===== src/rtl/imem_loader.sv =====
// Runtime instruction-memory loader: assembles a length-prefixed, XOR-checksummed
// byte stream into 32-bit words, writes them from address 0 and holds the core meanwhile.
module imem_loader #(
  parameter int DEPTH = 79,
  parameter int CNT_W = 16
) (
  input  logic        clk,
  input  logic        rst,
  input  logic        start,
  input  logic        byte_valid,
  input  logic [7:0]  byte_data,
  output logic        byte_ready,
  output logic        wr_en,
  output logic [31:0] wr_addr,
  output logic [31:0] wr_data,
  output logic        cpu_hold,
  output logic        pc_restart,
  output logic        done,
  output logic        error
);

  typedef enum logic [2:0] {
    ST_IDLE   = 3'd0,
    ST_LEN_LO = 3'd1,
    ST_LEN_HI = 3'd2,
    ST_DATA   = 3'd3,
    ST_CHK    = 3'd4,
    ST_DONE   = 3'd5,
    ST_ERR    = 3'd6
  } state_t;

  function automatic logic [7:0] chk_update(input logic [7:0] chk, input logic [7:0] b);
    return chk ^ b;
  endfunction

  state_t             state_r, state_s;
  logic [7:0]         len_lo_r, len_lo_s;
  logic [CNT_W-1:0]   len_r, len_s;
  logic [CNT_W-1:0]   word_idx_r, word_idx_s;
  logic [1:0]         lane_r, lane_s;
  logic [23:0]        word_buf_r, word_buf_s;
  logic [7:0]         chk_r, chk_s;
  logic               byte_ready_r, byte_ready_s;
  logic               wr_en_r, wr_en_s;
  logic [31:0]        wr_addr_r, wr_addr_s;
  logic [31:0]        wr_data_r, wr_data_s;
  logic               cpu_hold_r, cpu_hold_s;
  logic               pc_restart_r, pc_restart_s;
  logic               done_r, done_s;
  logic               error_r, error_s;
  logic               accept_s;
  logic [CNT_W-1:0]   n_s;

  // Next-state and next-output logic; strobes default low, everything else holds.
  always_comb begin
    state_s      = state_r;
    len_lo_s     = len_lo_r;
    len_s        = len_r;
    word_idx_s   = word_idx_r;
    lane_s       = lane_r;
    word_buf_s   = word_buf_r;
    chk_s        = chk_r;
    wr_en_s      = 1'b0;
    wr_addr_s    = wr_addr_r;
    wr_data_s    = wr_data_r;
    cpu_hold_s   = cpu_hold_r;
    pc_restart_s = 1'b0;
    done_s       = done_r;
    error_s      = error_r;
    accept_s     = byte_valid && byte_ready_r;
    n_s          = CNT_W'({byte_data, len_lo_r});

    case (state_r)
      ST_IDLE, ST_DONE, ST_ERR: begin
        if (start) begin
          state_s    = ST_LEN_LO;
          cpu_hold_s = 1'b1;
          done_s     = 1'b0;
          error_s    = 1'b0;
          chk_s      = 8'h00;
          word_idx_s = '0;
          lane_s     = 2'd0;
        end else begin
          state_s    = state_r;
        end
      end
      ST_LEN_LO: begin
        if (accept_s) begin
          len_lo_s = byte_data;
          state_s  = ST_LEN_HI;
        end else begin
          state_s  = state_r;
        end
      end
      ST_LEN_HI: begin
        if (accept_s) begin
          len_s = n_s;
          if (n_s > CNT_W'(DEPTH)) begin
            state_s = ST_ERR;
            error_s = 1'b1;
          end else if (n_s == '0) begin
            state_s = ST_CHK;
          end else begin
            state_s = ST_DATA;
          end
        end else begin
          state_s = state_r;
        end
      end
      ST_DATA: begin
        if (accept_s) begin
          chk_s = chk_update(chk_r, byte_data);
          case (lane_r)
            2'd0:    word_buf_s[7:0]   = byte_data;
            2'd1:    word_buf_s[15:8]  = byte_data;
            2'd2:    word_buf_s[23:16] = byte_data;
            default: word_buf_s        = word_buf_r;
          endcase
          // The fourth byte completes the word: write it straight from the buffer.
          if (lane_r == 2'd3) begin
            wr_en_s    = 1'b1;
            wr_data_s  = {byte_data, word_buf_r};
            wr_addr_s  = 32'(word_idx_r) << 2;
            word_idx_s = word_idx_r + CNT_W'(1);
            lane_s     = 2'd0;
            if (word_idx_r + CNT_W'(1) == len_r) begin
              state_s = ST_CHK;
            end else begin
              state_s = state_r;
            end
          end else begin
            lane_s = lane_r + 2'd1;
          end
        end else begin
          state_s = state_r;
        end
      end
      ST_CHK: begin
        if (accept_s) begin
          if (byte_data == chk_r) begin
            state_s      = ST_DONE;
            pc_restart_s = 1'b1;
            cpu_hold_s   = 1'b0;
            done_s       = 1'b1;
          end else begin
            state_s      = ST_ERR;
            error_s      = 1'b1;
          end
        end else begin
          state_s = state_r;
        end
      end
      default: begin
        state_s = ST_IDLE;
      end
    endcase

    byte_ready_s = (state_s == ST_LEN_LO) || (state_s == ST_LEN_HI) ||
                   (state_s == ST_DATA)   || (state_s == ST_CHK);
  end

  // State and registered outputs.
  always_ff @(posedge clk or posedge rst) begin
    if (rst) begin
      state_r      <= ST_IDLE;
      len_lo_r     <= 8'h00;
      len_r        <= '0;
      word_idx_r   <= '0;
      lane_r       <= 2'd0;
      word_buf_r   <= 24'h000000;
      chk_r        <= 8'h00;
      byte_ready_r <= 1'b0;
      wr_en_r      <= 1'b0;
      wr_addr_r    <= 32'h00000000;
      wr_data_r    <= 32'h00000000;
      cpu_hold_r   <= 1'b0;
      pc_restart_r <= 1'b0;
      done_r       <= 1'b0;
      error_r      <= 1'b0;
    end else begin
      state_r      <= state_s;
      len_lo_r     <= len_lo_s;
      len_r        <= len_s;
      word_idx_r   <= word_idx_s;
      lane_r       <= lane_s;
      word_buf_r   <= word_buf_s;
      chk_r        <= chk_s;
      byte_ready_r <= byte_ready_s;
      wr_en_r      <= wr_en_s;
      wr_addr_r    <= wr_addr_s;
      wr_data_r    <= wr_data_s;
      cpu_hold_r   <= cpu_hold_s;
      pc_restart_r <= pc_restart_s;
      done_r       <= done_s;
      error_r      <= error_s;
    end
  end

  assign byte_ready = byte_ready_r;
  assign wr_en      = wr_en_r;
  assign wr_addr    = wr_addr_r;
  assign wr_data    = wr_data_r;
  assign cpu_hold   = cpu_hold_r;
  assign pc_restart = pc_restart_r;
  assign done       = done_r;
  assign error      = error_r;

endmodule

===== config.mk =====
export PLATFORM = ihp-sg13g2
export DESIGN_NAME = imem_loader
export DESIGN_NICKNAME = d
export VERILOG_FILES = /design/src/rtl/imem_loader.sv
export SDC_FILE = /design/constraint.sdc
export NUM_CORES = 1
export LEC_CHECK = 0
export ABC_AREA = 1
export BUFFER_PORTS_ARGS = -buffer_cell sg13g2_buf_2
export CELL_PAD_IN_SITES_DETAIL_PLACEMENT = 1
export CELL_PAD_IN_SITES_GLOBAL_PLACEMENT = 1
export CORE_MARGIN = 20
export CORE_UTILIZATION = 30
export CTS_BUF_LIST = sg13g2_buf_4 sg13g2_buf_8
export CTS_CLUSTER_DIAMETER = 60
export DETAILED_ROUTE_END_ITERATION = 6
export HOLD_SLACK_MARGIN = 0.08
export PLACE_DENSITY = 0.67
export SLEW_MARGIN = 0
export SYNTH_ARGS = -nofsm -noshare
export SYNTH_HDL_FRONTEND = slang
export SYNTH_SLANG_ARGS = --single-unit

===== constraint.sdc =====
create_clock -name clk -period 6.15 [get_ports clk]
set_input_delay 0.615 -clock clk [delete_from_list [all_inputs] [get_ports clk]]
set_output_delay 0.615 -clock clk [all_outputs]
set_load 0.02 [all_outputs]

==> flow_results.org, run 1 <==
** CTS
- Once the clock tree was built, the setup fixing pass inserted 0 buffers.
- Number of instances resized during post-cts repair :: 0
- TritonCTS buffer count :: 49
- Clock transition at path regs :: 0.02 ns
- H-tree depth :: 5
- The tree is rooted in a buf_8.
- TritonCTS sink count :: around 130
- Hold repair after CTS inserted 0 buffers.
- The clock passes through at most 3 buffers.
- TritonCTS built the clock tree.
- Worst-skew pair later-pin latency :: 0.30 ns

** Global route
- Global routing finished with a remaining overflow of 0.
- Initial antenna violation count :: 0
- First-pass GRT wire length :: between 30000 and 40000 microns
- The via count of the first global-routing pass came to slightly below 5000.
- GRT Resource Usage Total :: 5.43%
- Largest net degree at the start of global routing :: 17

** Logic synthesis
- Among all flip-flop cells after synthesis, the most frequent one is dfrbpq_1.
- Post-Synthesis Cell Area :: ~11000 sq um
- Commonest cells post-synth :: nand2_1, dfrbpq_1, o21ai_1, inv_1, buf_1
- Synthesis handed over a netlist of 625 instances.
- The synthesized netlist devotes a little under a tenth of its cell area to compound gates.
- In the synthesized netlist, mux cells make up 4.22% of the area.
- Xor/xnor share of the synthesized area :: 2.84%
- Summing the areas of all and, or, nand and nor instances in the mapped netlist gives 16.9% of the synthesized area.
- By area, the combinational part of the netlist is dominated by simple AND/OR/NAND/NOR gates.
- Warning count from the yosys run :: 1
- In this run, synthesis produced a sequential element count of 131.
- nand2_1 is the most common cell in the netlist.
- In the post-synthesis netlist, the biggest area contributors are dfrbpq_1, nand2_1, o21ai_1.
- Of all cell types, the one taking the most synthesized area is dfrbpq_1.
- Summed over its instances, the top area cell type makes up 59.7% of the synthesized netlist area.
- Number of library cell types mapped by synthesis :: 25
- Average size of a mapped cell :: 17.2 sq um
- Part of the Yosys area used for sequential elements :: approximately 60%

** Floorplan
- DIE AREA :: 52600 sq um
- Once the floorplan was initialized, standard cells occupied between 30% and 40% of the core.
- Across the placement rows, the number of tap cells is 0.
- Die width :: ~230 microns
- In this run the vertical extent of the chip is 229 microns.
- Site Rows :: 49
- Core outline area :: ~35000 sq um
- Number of top-level design ports :: 82

** Hold path
- Hold Crit Depth :: 2
- Path type of the worst min-delay path :: flop to flop
- In this run the most critical hold path is launched from wr_addr[9].
- For hold timing, the worst endpoint is wr_addr[9].

** Detailed routing
- Final WL :: 21100 microns
- In the routed layout, each cell is associated on average with a via count of between 5 and 6.
- In the routed design, unresolved DRC markers number 0.
- Detail Route Metal3 WL :: 10100 microns
- Antenna Nets Post-Route :: 0
- Detailed routing inserted a total of 4441 vias.
- For this block, the initial DRC count from the detailed router was 188.
- Average wire length per cell after detail routing :: around 28 microns
- After detailed routing, the wire length on Metal2 is 11000 microns.
- In the detailed route, the total length drawn on Metal4 is 21 microns.
- The first detailed-routing pass took 4 iterations.

** Timing
- Setup repair after global routing left no endpoint under its margin.
- Fmax :: 465 MHz
- For the pin with the worst max-slew slack, the measured transition is between 0.3 and 0.4 ns.
- Tmin final :: about 2.1 ns
- Pins over their fanout limit :: 1
- The number of pins with negative max-slew slack in the final report was 0.
- # setup viols final :: 0
- Adding up every negative setup slack in the final design gives 0 ns.
- The final-report hold violation count was 0.
- Worst slew slack as a fraction of its limit :: 87.3%
- Final period utilization :: a little over a third
- Across the routed clock network, the largest skew measured is 0.00495 ns.
- Across all setup checks in the final design, the least slack found is 4.00 ns.

** Final layout
- Growth of design area from synthesis to finish :: 17.4%
- Counting the fill cells in the layout gives 2463.
- Fraction of final layout cells sized beyond drive strength 1 :: 16.1%
- Number of nets in the finished design :: 776
- Antenna cell count :: 0

** Setup path
- STA puts the critical path data arrival time at 2.33 ns.
- STA classifies the critical path endpoint as a flop.
- In this run the critical register-to-register path is captured at byte_ready.
- Data on the critical path is required at its endpoint by 6.33 ns.
- Along the worst path, the maximum fanout reaches 8.
- For the worst flop-to-flop path, the logic depth is 14.
- For flop-to-flop paths, the worst setup slack is approximately 4 ns.
- In this run the critical register-to-register path is launched from word_idx_r[0].
- STA classifies the critical path startpoint as a flop.
- The critical path is of the flop to flop type.

** Power
- For this design the ratio of total power to cell area is 227 nW/um^2.
- Worst ir drop on vdd :: 0.00710 V
- Leakage dissipation :: between 1000 and 1500 nW

** Place
- Final estimated routing congestion in global placement :: 0.500
- OpenSTA, run right after detailed placement, puts the worst setup slack at 3.75 ns.
- Buffers added on ports :: 65
- The HPWL after detailed placement is 16000 microns.

** Flow run
- Across the run, the number of max-cap violations was 0.

** Outcome
- The flow ran to the end, but the final reports show violations.
- Violated checks :: max-fanout violations
## worst max-delay path by stage
stage | start | to | slack, ns | cells past startpoint
after global routing | word_idx_r[0] | byte_ready | 3.66 | 15
after CTS | word_idx_r[0] | byte_ready | 3.93 | 14
final | word_idx_r[0] | byte_ready | 4.00 | 14
after floorplan | rst | byte_ready | 3.09 | 1
after global placement | byte_valid | byte_ready | 3.77 | 19
after detailed placement | byte_valid | byte_ready | 3.75 | 19
## stage by stage
| stage | util (%) | hold slack [ns] | cells | area [sq um] | total power, mW |
|---|---|---|---|---|---|
| floorplan | - | 0.268 | 640 | 10900 | 1.87 |
| global placement | 32.7 | 0.278 | 713 | 11500 | 2.00 |
| detailed placement | 32.7 | 0.282 | 713 | 11500 | 2.02 |
| CTS | 36.0 | 0.290 | 765 | 12600 | 2.89 |
| global route | 36.0 | 0.305 | 765 | 12600 | 3.00 |
| finish | 36.0 | 0.283 | 765 | 12600 | 2.87 |
## layer usage
layer	global-route usage [%]	part of all wire (%)	vias to the layer above
Metal5	0	0	-
Metal4	0	0.10	0
Metal3	9.65	48	12
Metal2	12.3	52	2045
Metal1	-	-	2384
## power breakdown
| part | internal [mW] | switching, mW |
|---|---|---|
| sequential | 1.48 | 0.0982 |
| combinational | 0.171 | 0.256 |
| clock | 0.583 | 0.281 |
| total | 2.23 | 0.636 |
## worst max-delay path: stages, from the launching register on
cell      delay [ns]
dfrbpq_1        0.29
nand3_1         0.21
nor3_1          0.16
nand4_1         0.22
nor3_1          0.20
nand4_1         0.21
nand2_1         0.11
nand2_1         0.06
nand2_1         0.04
nand3_1         0.11
nor2b_2         0.07
nand3_1         0.10
a21oi_1         0.11
nand3_1         0.09
nand2_1         0.04
## registers in the layout, summed over array words and instances (netlist names), 2 cells and up
register    cells
len_lo_r        8
word_idx_r     16
word_buf_r     24
wr_data        32
wr_addr        16
len_r          16
chk_r           8
state_r         3
lane_r          2
## placed cells by master, fill, tap and decap left out, drive strengths merged
| master | count |
|---|---|
| nor2b | 3 |
| a21o | 3 |
| xor2 | 13 |
| inv | 70 |
| o21ai | 87 |
| xnor2 | 8 |
| nand2 | 146 |
| mux2 | 25 |
| nor2 | 23 |
| nand4 | 10 |
| tielo | 16 |
| buf | 165 |
| nand3 | 21 |
| and2 | 1 |
| nor3 | 13 |
| nor4 | 5 |
| nand2b | 4 |
| a22oi | 2 |
| dfrbpq | 131 |
| a21oi | 19 |
## final cells by class
cell class | count | area, sq um | share of cell area, %
flip-flops and latches | 131 | 6420 | 50.8
multi-input cells | 383 | 3590 | 28.5
clock buffers | 49 | 1160 | 9.15
repair buffers | 116 | 960 | 7.60
inverters | 67 | 365 | 2.89
tie cells | 16 | 116 | 0.920
clock inverters | 3 | 16.3 | 0.129
## cells by family (layout without fill, tap and decap cells)
group | count (synthesis) | in the layout
muxes | 25 | 25
DFF | 131 | 131
and+or+nand+nor | 226 | 226
buffers and inverters | 110 | 235
other | 1 | 16
AOI/OAI and AO/OA | 111 | 111
xor gates and xnor gates | 21 | 21
Note: power is estimated with default switching activity, not from simulation.
==> run 2, diff against run 1 <==
- ABC_AREA: 1 -> 0
- clock period: 6.15 -> 1.8 ns (I/O delays scaled with it)
==> flow_results.org, run 2 <==
** Final layout
- Commonest cells after routing, fill and taps aside :: dfrbpq_1, mux2_1, buf_1 (was nand2_1, dfrbpq_1, o21ai_1)
- Number of nets in the finished design :: 716 (was 776)
- Growth of design area from synthesis to finish :: 14.9% (was 17.4%)
- The leading cell type in the layout, fill and taps excluded is dfrbpq_1 (was nand2_1).
- Fillers :: 2566 (was 2463)
- Fraction of final layout cells sized beyond drive strength 1 :: 17.2% (was 16.1%)
- Antenna cell count :: 0 (unchanged)
- Fin util :: 35.1% (was 36.0%)
- The number of flip-flops under the largest register name came to 32 (unchanged).

** Floorplan
- Site Rows :: 51 (was 49)
- The count of pins on the block boundary was 82 (unchanged).
- Die width :: 236 microns (was 229 microns)
- The total die area came to 55800 sq um (was 52600 sq um).
- The starting utilization of the core area is 30.6% (was 30.7%).
- The core area came to 37800 sq um (was 35000 sq um).
- TAP cells :: 0 (unchanged)
- Die H :: 236 microns (was 229 microns)

** Global route
- The largest net degree at the start of global routing came to 17 (unchanged).
- Initial antenna violation count :: 0 (unchanged)
- The remaining global-route overflow was 0 (unchanged).
- First-pass GRT wire length :: 35600 microns (was 32700 microns)
- The global router's overall resource usage was 5.62% (was 5.43%).
- Via count of the first global-routing pass :: 4879 (was 4884)

** Timing
- The share of the clock period used by the worst path after layout is 87.8% (was 35.0%).
- Pins over their fanout limit :: 1 (unchanged)
- The setup skew after layout came to 0.00743 ns (was 0.00495 ns).
- Final number of max-transition violations :: 0 (unchanged)
- The final-report hold violation count was 0 (unchanged).
- The peak clock frequency supported by timing came to 633 MHz (was 465 MHz).
- The number of setup violations in the final report was 0 (unchanged).
- The minimum period implied by the final worst setup slack came to 1.58 ns (was 2.15 ns).
- The post-route worst hold slack is 0.106 ns (was 0.283 ns).
- TNS Setup :: 0 ns (unchanged)
- Worst slew pin tran :: 0.304 ns (was 0.317 ns)
- Setup repair after global routing missed its margin :: false (unchanged)
- Worst slew slack as a fraction of its limit :: 87.9% (was 87.3%)

** CTS
- The post-cts repair resize count is 0 (unchanged).
- Postcts setup bufs :: 0 (unchanged)
- The number of clock sinks came to 131 (unchanged).
- Clock transition at path regs :: 0.02 ns (about the same)
- The count of hold buffers inserted by post-cts repair came to 0 (unchanged).
- H-tree depth :: 5 (unchanged)
- Worst-skew pair later-pin latency :: 0.30 ns (about the same)
- The number of clock buffers inserted by TritonCTS was 49 (unchanged).
- Maximum root-to-sink buffer count :: 3 (unchanged)
- The clock tree root driver cell is buf_8 (unchanged).
- CTS tree :: built (unchanged)

** Detailed routing
- Uppermost layer routed :: Metal4 (unchanged)
- # DRC :: 0 (unchanged)
- The number of search-and-repair iterations in the first detailed-routing pass is 4 (unchanged).
- Final WL :: 23400 microns (was 21100 microns)
- The routed length per placed instance is 33.1 microns (was 27.6 microns).
- Metal2 wire length :: 12600 microns (was 11000 microns)
- Detail Route Metal3 WL :: 10700 microns (was 10100 microns)
- 1st-iter DRT viols :: 151 (was 188)
- Ratio of routed vias to standard cells :: 6.29 (was 5.81)
- The wire length on Metal4 is 126 microns (was 21 microns).
- The number of nets with antenna violations after routing is 0 (unchanged).
- Routed vias :: 4436 (was 4441)

** Logic synthesis
- Fraction of the mapped netlist area in compound gates :: 7.14% (was 9.50%)
- Synth top area share :: 55.6% (was 59.7%)
- The mean post-synth cell area was 20.4 sq um (was 17.2 sq um).
- The combinational family with the most area after synthesis was multiplexers (was simple AND/OR/NAND/NOR gates).
- Warning count from the yosys run :: 1 (unchanged)
- The count of mapped cells out of synthesis was 567 (was 625).
- The dominant register cell in the synthesized netlist is dfrbpq_1 (unchanged).
- The sequential element share of the synthesized area came to 55.6% (was 59.7%).
- The post-synthesis simple-gate area fraction came to 12.1% (was 16.9%).
- Commonest cells post-synth :: dfrbpq_1, mux2_1, o21ai_1, buf_1, nor2_1 (was nand2_1, dfrbpq_1, o21ai_1, inv_1, buf_1)
- Xor/xnor share of the synthesized area :: 3.14% (was 2.84%)
- Dominant cells by area after synthesis :: dfrbpq_1, mux2_1, o21ai_1 (was dfrbpq_1, nand2_1, o21ai_1)
- The netlist area before placement came to 11500 sq um (was 10800 sq um).
- The number of distinct library cells after synthesis was 34 (was 25).
- The largest area contributor in the synthesized netlist is dfrbpq_1 (unchanged).
- Proportion of synthesized area in mux cells :: 15.6% (was 4.22%)
- Cell with the most instances after synthesis :: dfrbpq_1 (was nand2_1)
- Synthesized flop and latch total :: 131 (unchanged)

** Hold path
- Hold Crit Depth :: 3 (was 2)
- Critical hold path startpoint :: byte_valid (was wr_addr[9])
- The class of the tightest hold or removal check was input pin to flop (was flop to flop).
- The endpoint of the worst hold-timing path was pc_restart (was wr_addr[9]).

** Outcome
- Violated checks :: max-fanout violations (unchanged)
- Result of the run :: finished with violations (unchanged)

** Setup path
- Worst reg2reg startpoint :: word_idx_r[4] (was word_idx_r[0])
- Cell depth of the worst flop-to-flop path :: 6 (was 14)
- The category of the worst setup path capture point was a flop (unchanged).
- Maximum fanout encountered on the critical timing path :: 8 (unchanged)
- The minimum setup slack among reg-to-reg paths was 0.22 ns (was 4.00 ns).
- The kind of critical path was flop to flop (unchanged).
- The arrival time reported for the critical path endpoint is 1.76 ns (was 2.33 ns).
- Sort of element at the start of the critical path :: flop (unchanged)
- The endpoint of the worst-slack reg-to-reg timing path was state_r[2] (was byte_ready).
- The required time at the worst-slack endpoint is 1.98 ns (was 6.33 ns).

** Power
- Cell Pwr Density :: 722 nW/um^2 (was 227 nW/um^2)
- Worst ir drop on vdd :: 0.0145 V (was 0.00710 V)
- The leakage power figure came to 1560 nW (was 1400 nW).

** Place
- Buffers added on ports :: 65 (unchanged)
- Final estimated routing congestion in global placement :: 0.504 (was 0.500)
- Sum of net half-perimeters after detailed placement :: 17900 microns (was 16000 microns)

** Flow run
- The max capacitance violation total was 0 (unchanged).
-- run 2: worst max path at each step --
stage                             start  slack [ns]    endpoint
after floorplan                     rst        0.27  byte_ready
after global placement    word_idx_r[4]        0.28  state_r[2]
after detailed placement  word_idx_r[4]        0.26  state_r[2]
after CTS                 word_idx_r[4]        0.24  state_r[2]
after global routing      word_idx_r[4]        0.09  state_r[0]
final                     word_idx_r[4]        0.22  state_r[2]
-- run 2: worst max-delay path, cell delays in order (launching register included) --
cell      delay, ns
dfrbpq_1       0.28
nand3_1        0.27
nor3_2         0.28
nand3b_1       0.17
xnor2_1        0.17
nor4_1         0.15
a21o_1         0.14
-- run 2: logic make-up after synthesis --
family / after synthesis
simple gates: 146
xor+xnor: 25
other cells: 1
flops: 131
buf+inv: 78
compound gates: 87
mux: 99
-- run 2: per-stage QoR --
stage	setup slack, ns	instances	instance area [sq um]	power [mW]
2_1_floorplan	0.266	582	11700	6.22
3_3_place_gp	0.279	653	12100	6.59
3_5_place_dp	0.258	653	12100	6.65
4_1_cts	0.244	705	13300	9.62
5_1_grt	0.0857	705	13300	9.96
6_report	0.220	705	13300	9.57
-- run 2: cell type report --
cell class | count | area, sq um | share of cell area [%]
clock buffer | 49 | 1160 | 8.71
inverter | 12 | 67.1 | 0.506
clock inverter | 3 | 16.3 | 0.123
sequential | 131 | 6420 | 48.4
timing repair buffer | 137 | 1110 | 8.39
tie | 16 | 116 | 0.876
multi-input combinational | 357 | 4380 | 33.0
-- run 2: power breakdown --
group          internal [mW]  switching [mW]
registers               4.84           0.356
clock network           1.99           0.953
logic                  0.724           0.705
-- run 2: routing by layer --
layer | up-vias | global-route usage [%]
Metal1 | 2320 | -
Metal2 | 2094 | 13.4
Metal3 | 22 | 9.47
Metal4 | 0 | 0
Metal5 | - | 0
==> run 3, diff against run 2 <==
- PLACE_DENSITY: 0.67 -> 0.6
==> flow_results.org, run 3 (synthesis results as in run 2) <==
** Setup path
- Cells traversed along the worst timing path: nand3_1 > buf_4 > nor4_2 > xnor2_1 > nand2_1 > nor4_2 > a21o_1 (was nand3_1 > nor3_2 > nand3b_1 > xnor2_1 > nor4_1 > a21o_1).
- The launching element type of the critical path is a flop (unchanged).
- Combined buffer and inverter count along the critical path :: 1 (was 0)
- Crit-path max cell delay :: 0.29 ns (was 0.28 ns)
- Worst Path Class, Setup :: flop to flop (unchanged)
- Most frequent cell on the critical path :: nor4_2
- The category of the worst setup path capture point is a flop (unchanged).
- The cell at the slowest stage of the critical path is dfrbpq_1 (unchanged).
- The arrival time reported for the critical path endpoint was 1.86 ns (was 1.76 ns).
- Family of cells with the greatest summed delay on the critical path :: simple AND/OR/NAND/NOR gates (unchanged)
- The required time at the worst-slack endpoint was 1.98 ns (about the same).
- Maximum fanout encountered on the critical timing path :: 8 (unchanged)

** Global route
- Initial antenna violation count :: 0 (unchanged)
- The via count of the first global-routing pass was 4916 (was 4879).
- The first-pass GRT wire length came to 35900 microns (was 35600 microns).
- GRT Resource Usage Total :: 5.66% (was 5.62%)
- The remaining global-route overflow was 0 (unchanged).
- Largest net degree at the start of global routing :: 17 (unchanged)

** Power
- The leakage power figure is 1550 nW (was 1560 nW).
- Cell Pwr Density :: 719 nW/um^2 (was 722 nW/um^2)
- Worst ir drop on vdd :: 0.00556 V (was 0.0145 V)
- The post-layout total power is 9.57 mW (about the same).

** Outcome
- Result of the run: finished with violations (unchanged).
- Violated checks: max-fanout violations (unchanged).

** Final layout
- The number of flip-flops under the largest register name came to 32 (unchanged).
- Commonest cells after routing, fill and taps aside: dfrbpq_1, mux2_1, buf_2 (was dfrbpq_1, mux2_1, buf_1).
- Most common library cell in the layout ignoring fill and taps :: dfrbpq_1 (unchanged)
- The number of inserted diodes came to 0 (unchanged).
- The final-stage net count was 718 (was 716).
- The share of layout cells above drive strength 1 was 18.0% (was 17.2%).
- Final non-filler cell total :: 707 (was 705)
- The post-synthesis to final-layout area growth is 15.3% (was 14.9%).

** CTS
- The clock tree root driver cell is buf_8 (unchanged).
- The insertion delay to the later sink of the worst-skew pair was 0.30 ns (about the same).
- The clock-pin slew reported for the worst setup and hold paths after clock tree synthesis came to 0.02 ns (about the same).
- TritonCTS buffer count :: 49 (unchanged)
- Maximum root-to-sink buffer count :: 3 (unchanged)
- H-tree depth :: 5 (unchanged)
- The number of clock sinks is 131 (unchanged).
- The post-cts repair resize count is 0 (unchanged).
- The clock tree from TritonCTS is built (unchanged).

** Floorplan
- TAP cells :: 0 (unchanged)
- The die span in y is 236 microns (unchanged).
- Core outline area :: 37800 sq um (unchanged)
- The count of pins on the block boundary is 82 (unchanged).
- The total die area came to 55800 sq um (unchanged).
- Die width :: 236 microns (unchanged)
- The starting utilization of the core area was 30.6% (unchanged).
- The number of rows in the core area was 51 (unchanged).

** Detailed routing
- Average wire length per cell after detail routing :: 32.9 microns (was 33.1 microns)
- Final WL :: 23300 microns (was 23400 microns)
- The initial detailed-routing violation count is 240 (was 151).
- The ratio of routed vias to standard cells was 6.36 (was 6.29).
- The number of search-and-repair iterations in the first detailed-routing pass is 4 (unchanged).
- The total vias in the final route was 4499 (was 4436).
- Antenna Nets Post-Route :: 0 (unchanged)
- The count of unresolved DRC violations after routing came to 0 (unchanged).

** Place
- Number of cells in the design after placement :: 652 (was 653)
- Setup slack after placement :: 0.124 ns (was 0.258 ns)
- Final estimated routing congestion in global placement :: 0.489 (was 0.504)
- Sum of net half-perimeters after detailed placement :: 17500 microns (was 17900 microns)
- The count of port buffers added during placement was 65 (unchanged).

** Timing
- Worst slew slack as a fraction of its limit :: 86.1% (was 87.9%)
- The setup skew after layout came to 0.00602 ns (was 0.00743 ns).
- The number of pins with negative max-slew slack in the final report is 0 (unchanged).
- Minimum setup slack in the final design :: 0.113 ns (was 0.220 ns)
- Setup repair after global routing missed its margin: false (unchanged).
- TNS Setup :: 0 ns (unchanged)
- Fmax :: 593 MHz (was 633 MHz)
- The post-route worst hold slack is 0.111 ns (was 0.106 ns).
- Number of hold-slack violations in the final timing report :: 0 (unchanged)
- The number of setup violations in the final report is 0 (unchanged).
- The minimum period implied by the final worst setup slack came to 1.69 ns (was 1.58 ns).
- The number of max-fanout violations in the final report came to 1 (unchanged).
- The measured slew at the worst slew-check pin was 0.350 ns (was 0.304 ns).
- The share of the clock period used by the worst path after layout is 93.7% (was 87.8%).

** Hold path
- Path type of the worst min-delay path :: input pin to flop (unchanged)

** Flow run
- The max capacitance violation total came to 0 (unchanged).
## run 3: cell count changes in the layout (fill, tap and decap cells not counted), sizes merged
cell         previous run  this run
buf                   186       187
dlygate4sd3             0         1
## run 3: worst min-delay path, stage by stage
cell and delay [ns]:
buf_2 0.09, nand2b_1 0.05, o21ai_1 0.05
## run 3: final cells by class
class / instances / area, sq um
fillers: 2555 / 24400
clock inverters: 3 / 16.3
tie cells: 16 / 116
flip-flops and latches: 131 / 6420
multi-input cells: 357 / 4380
clock buffers: 49 / 1160
inverters: 12 / 67.1
repair buffers: 139 / 1160
## run 3: metal layers
layer	part of all wire, %	wire length [microns]	GRT usage, %	vias up
Metal5	0.0086	2	0	-
Metal3	44	10200	9.13	59
Metal2	55	12800	14.0	2113
Metal1	-	-	-	2325
Metal4	1.0	234	0	2
## run 3: repair_timing
action	4_1_cts	5_1_grt
endpoints found under the setup margin	0	3
hold buffers	1	0
setup buffers	0	2
endpoints found under the hold margin	1	0
## run 3: final timing paths
path	from	to	slack (ns)	depth (start not counted)
min in group asynchronous	rst	chk_r[7]	0.17	2
worst min register to register	error	error	0.28	2
max in group asynchronous	rst	word_idx_r[1]	1.04	5
worst max register to register	word_idx_r[4]	state_r[2]	0.11	7
worst max-delay path	word_idx_r[4]	state_r[2]	0.11	7
worst min-delay path	byte_data[0]	chk_r[0]	0.11	3
## run 3: power by group
group	switching [mW]	internal (mW)
clock	0.954	1.99
sequential	0.348	4.84
combinational	0.709	0.722
## run 3: through the flow
step | util (%) | cell area [sq um]
3_5_place_dp | 32.0 | 12100
5_1_grt | 35.3 | 13300
6_report | 35.3 | 13300
2_1_floorplan | - | 11700
3_3_place_gp | 32.0 | 12100
4_1_cts | 35.2 | 13300
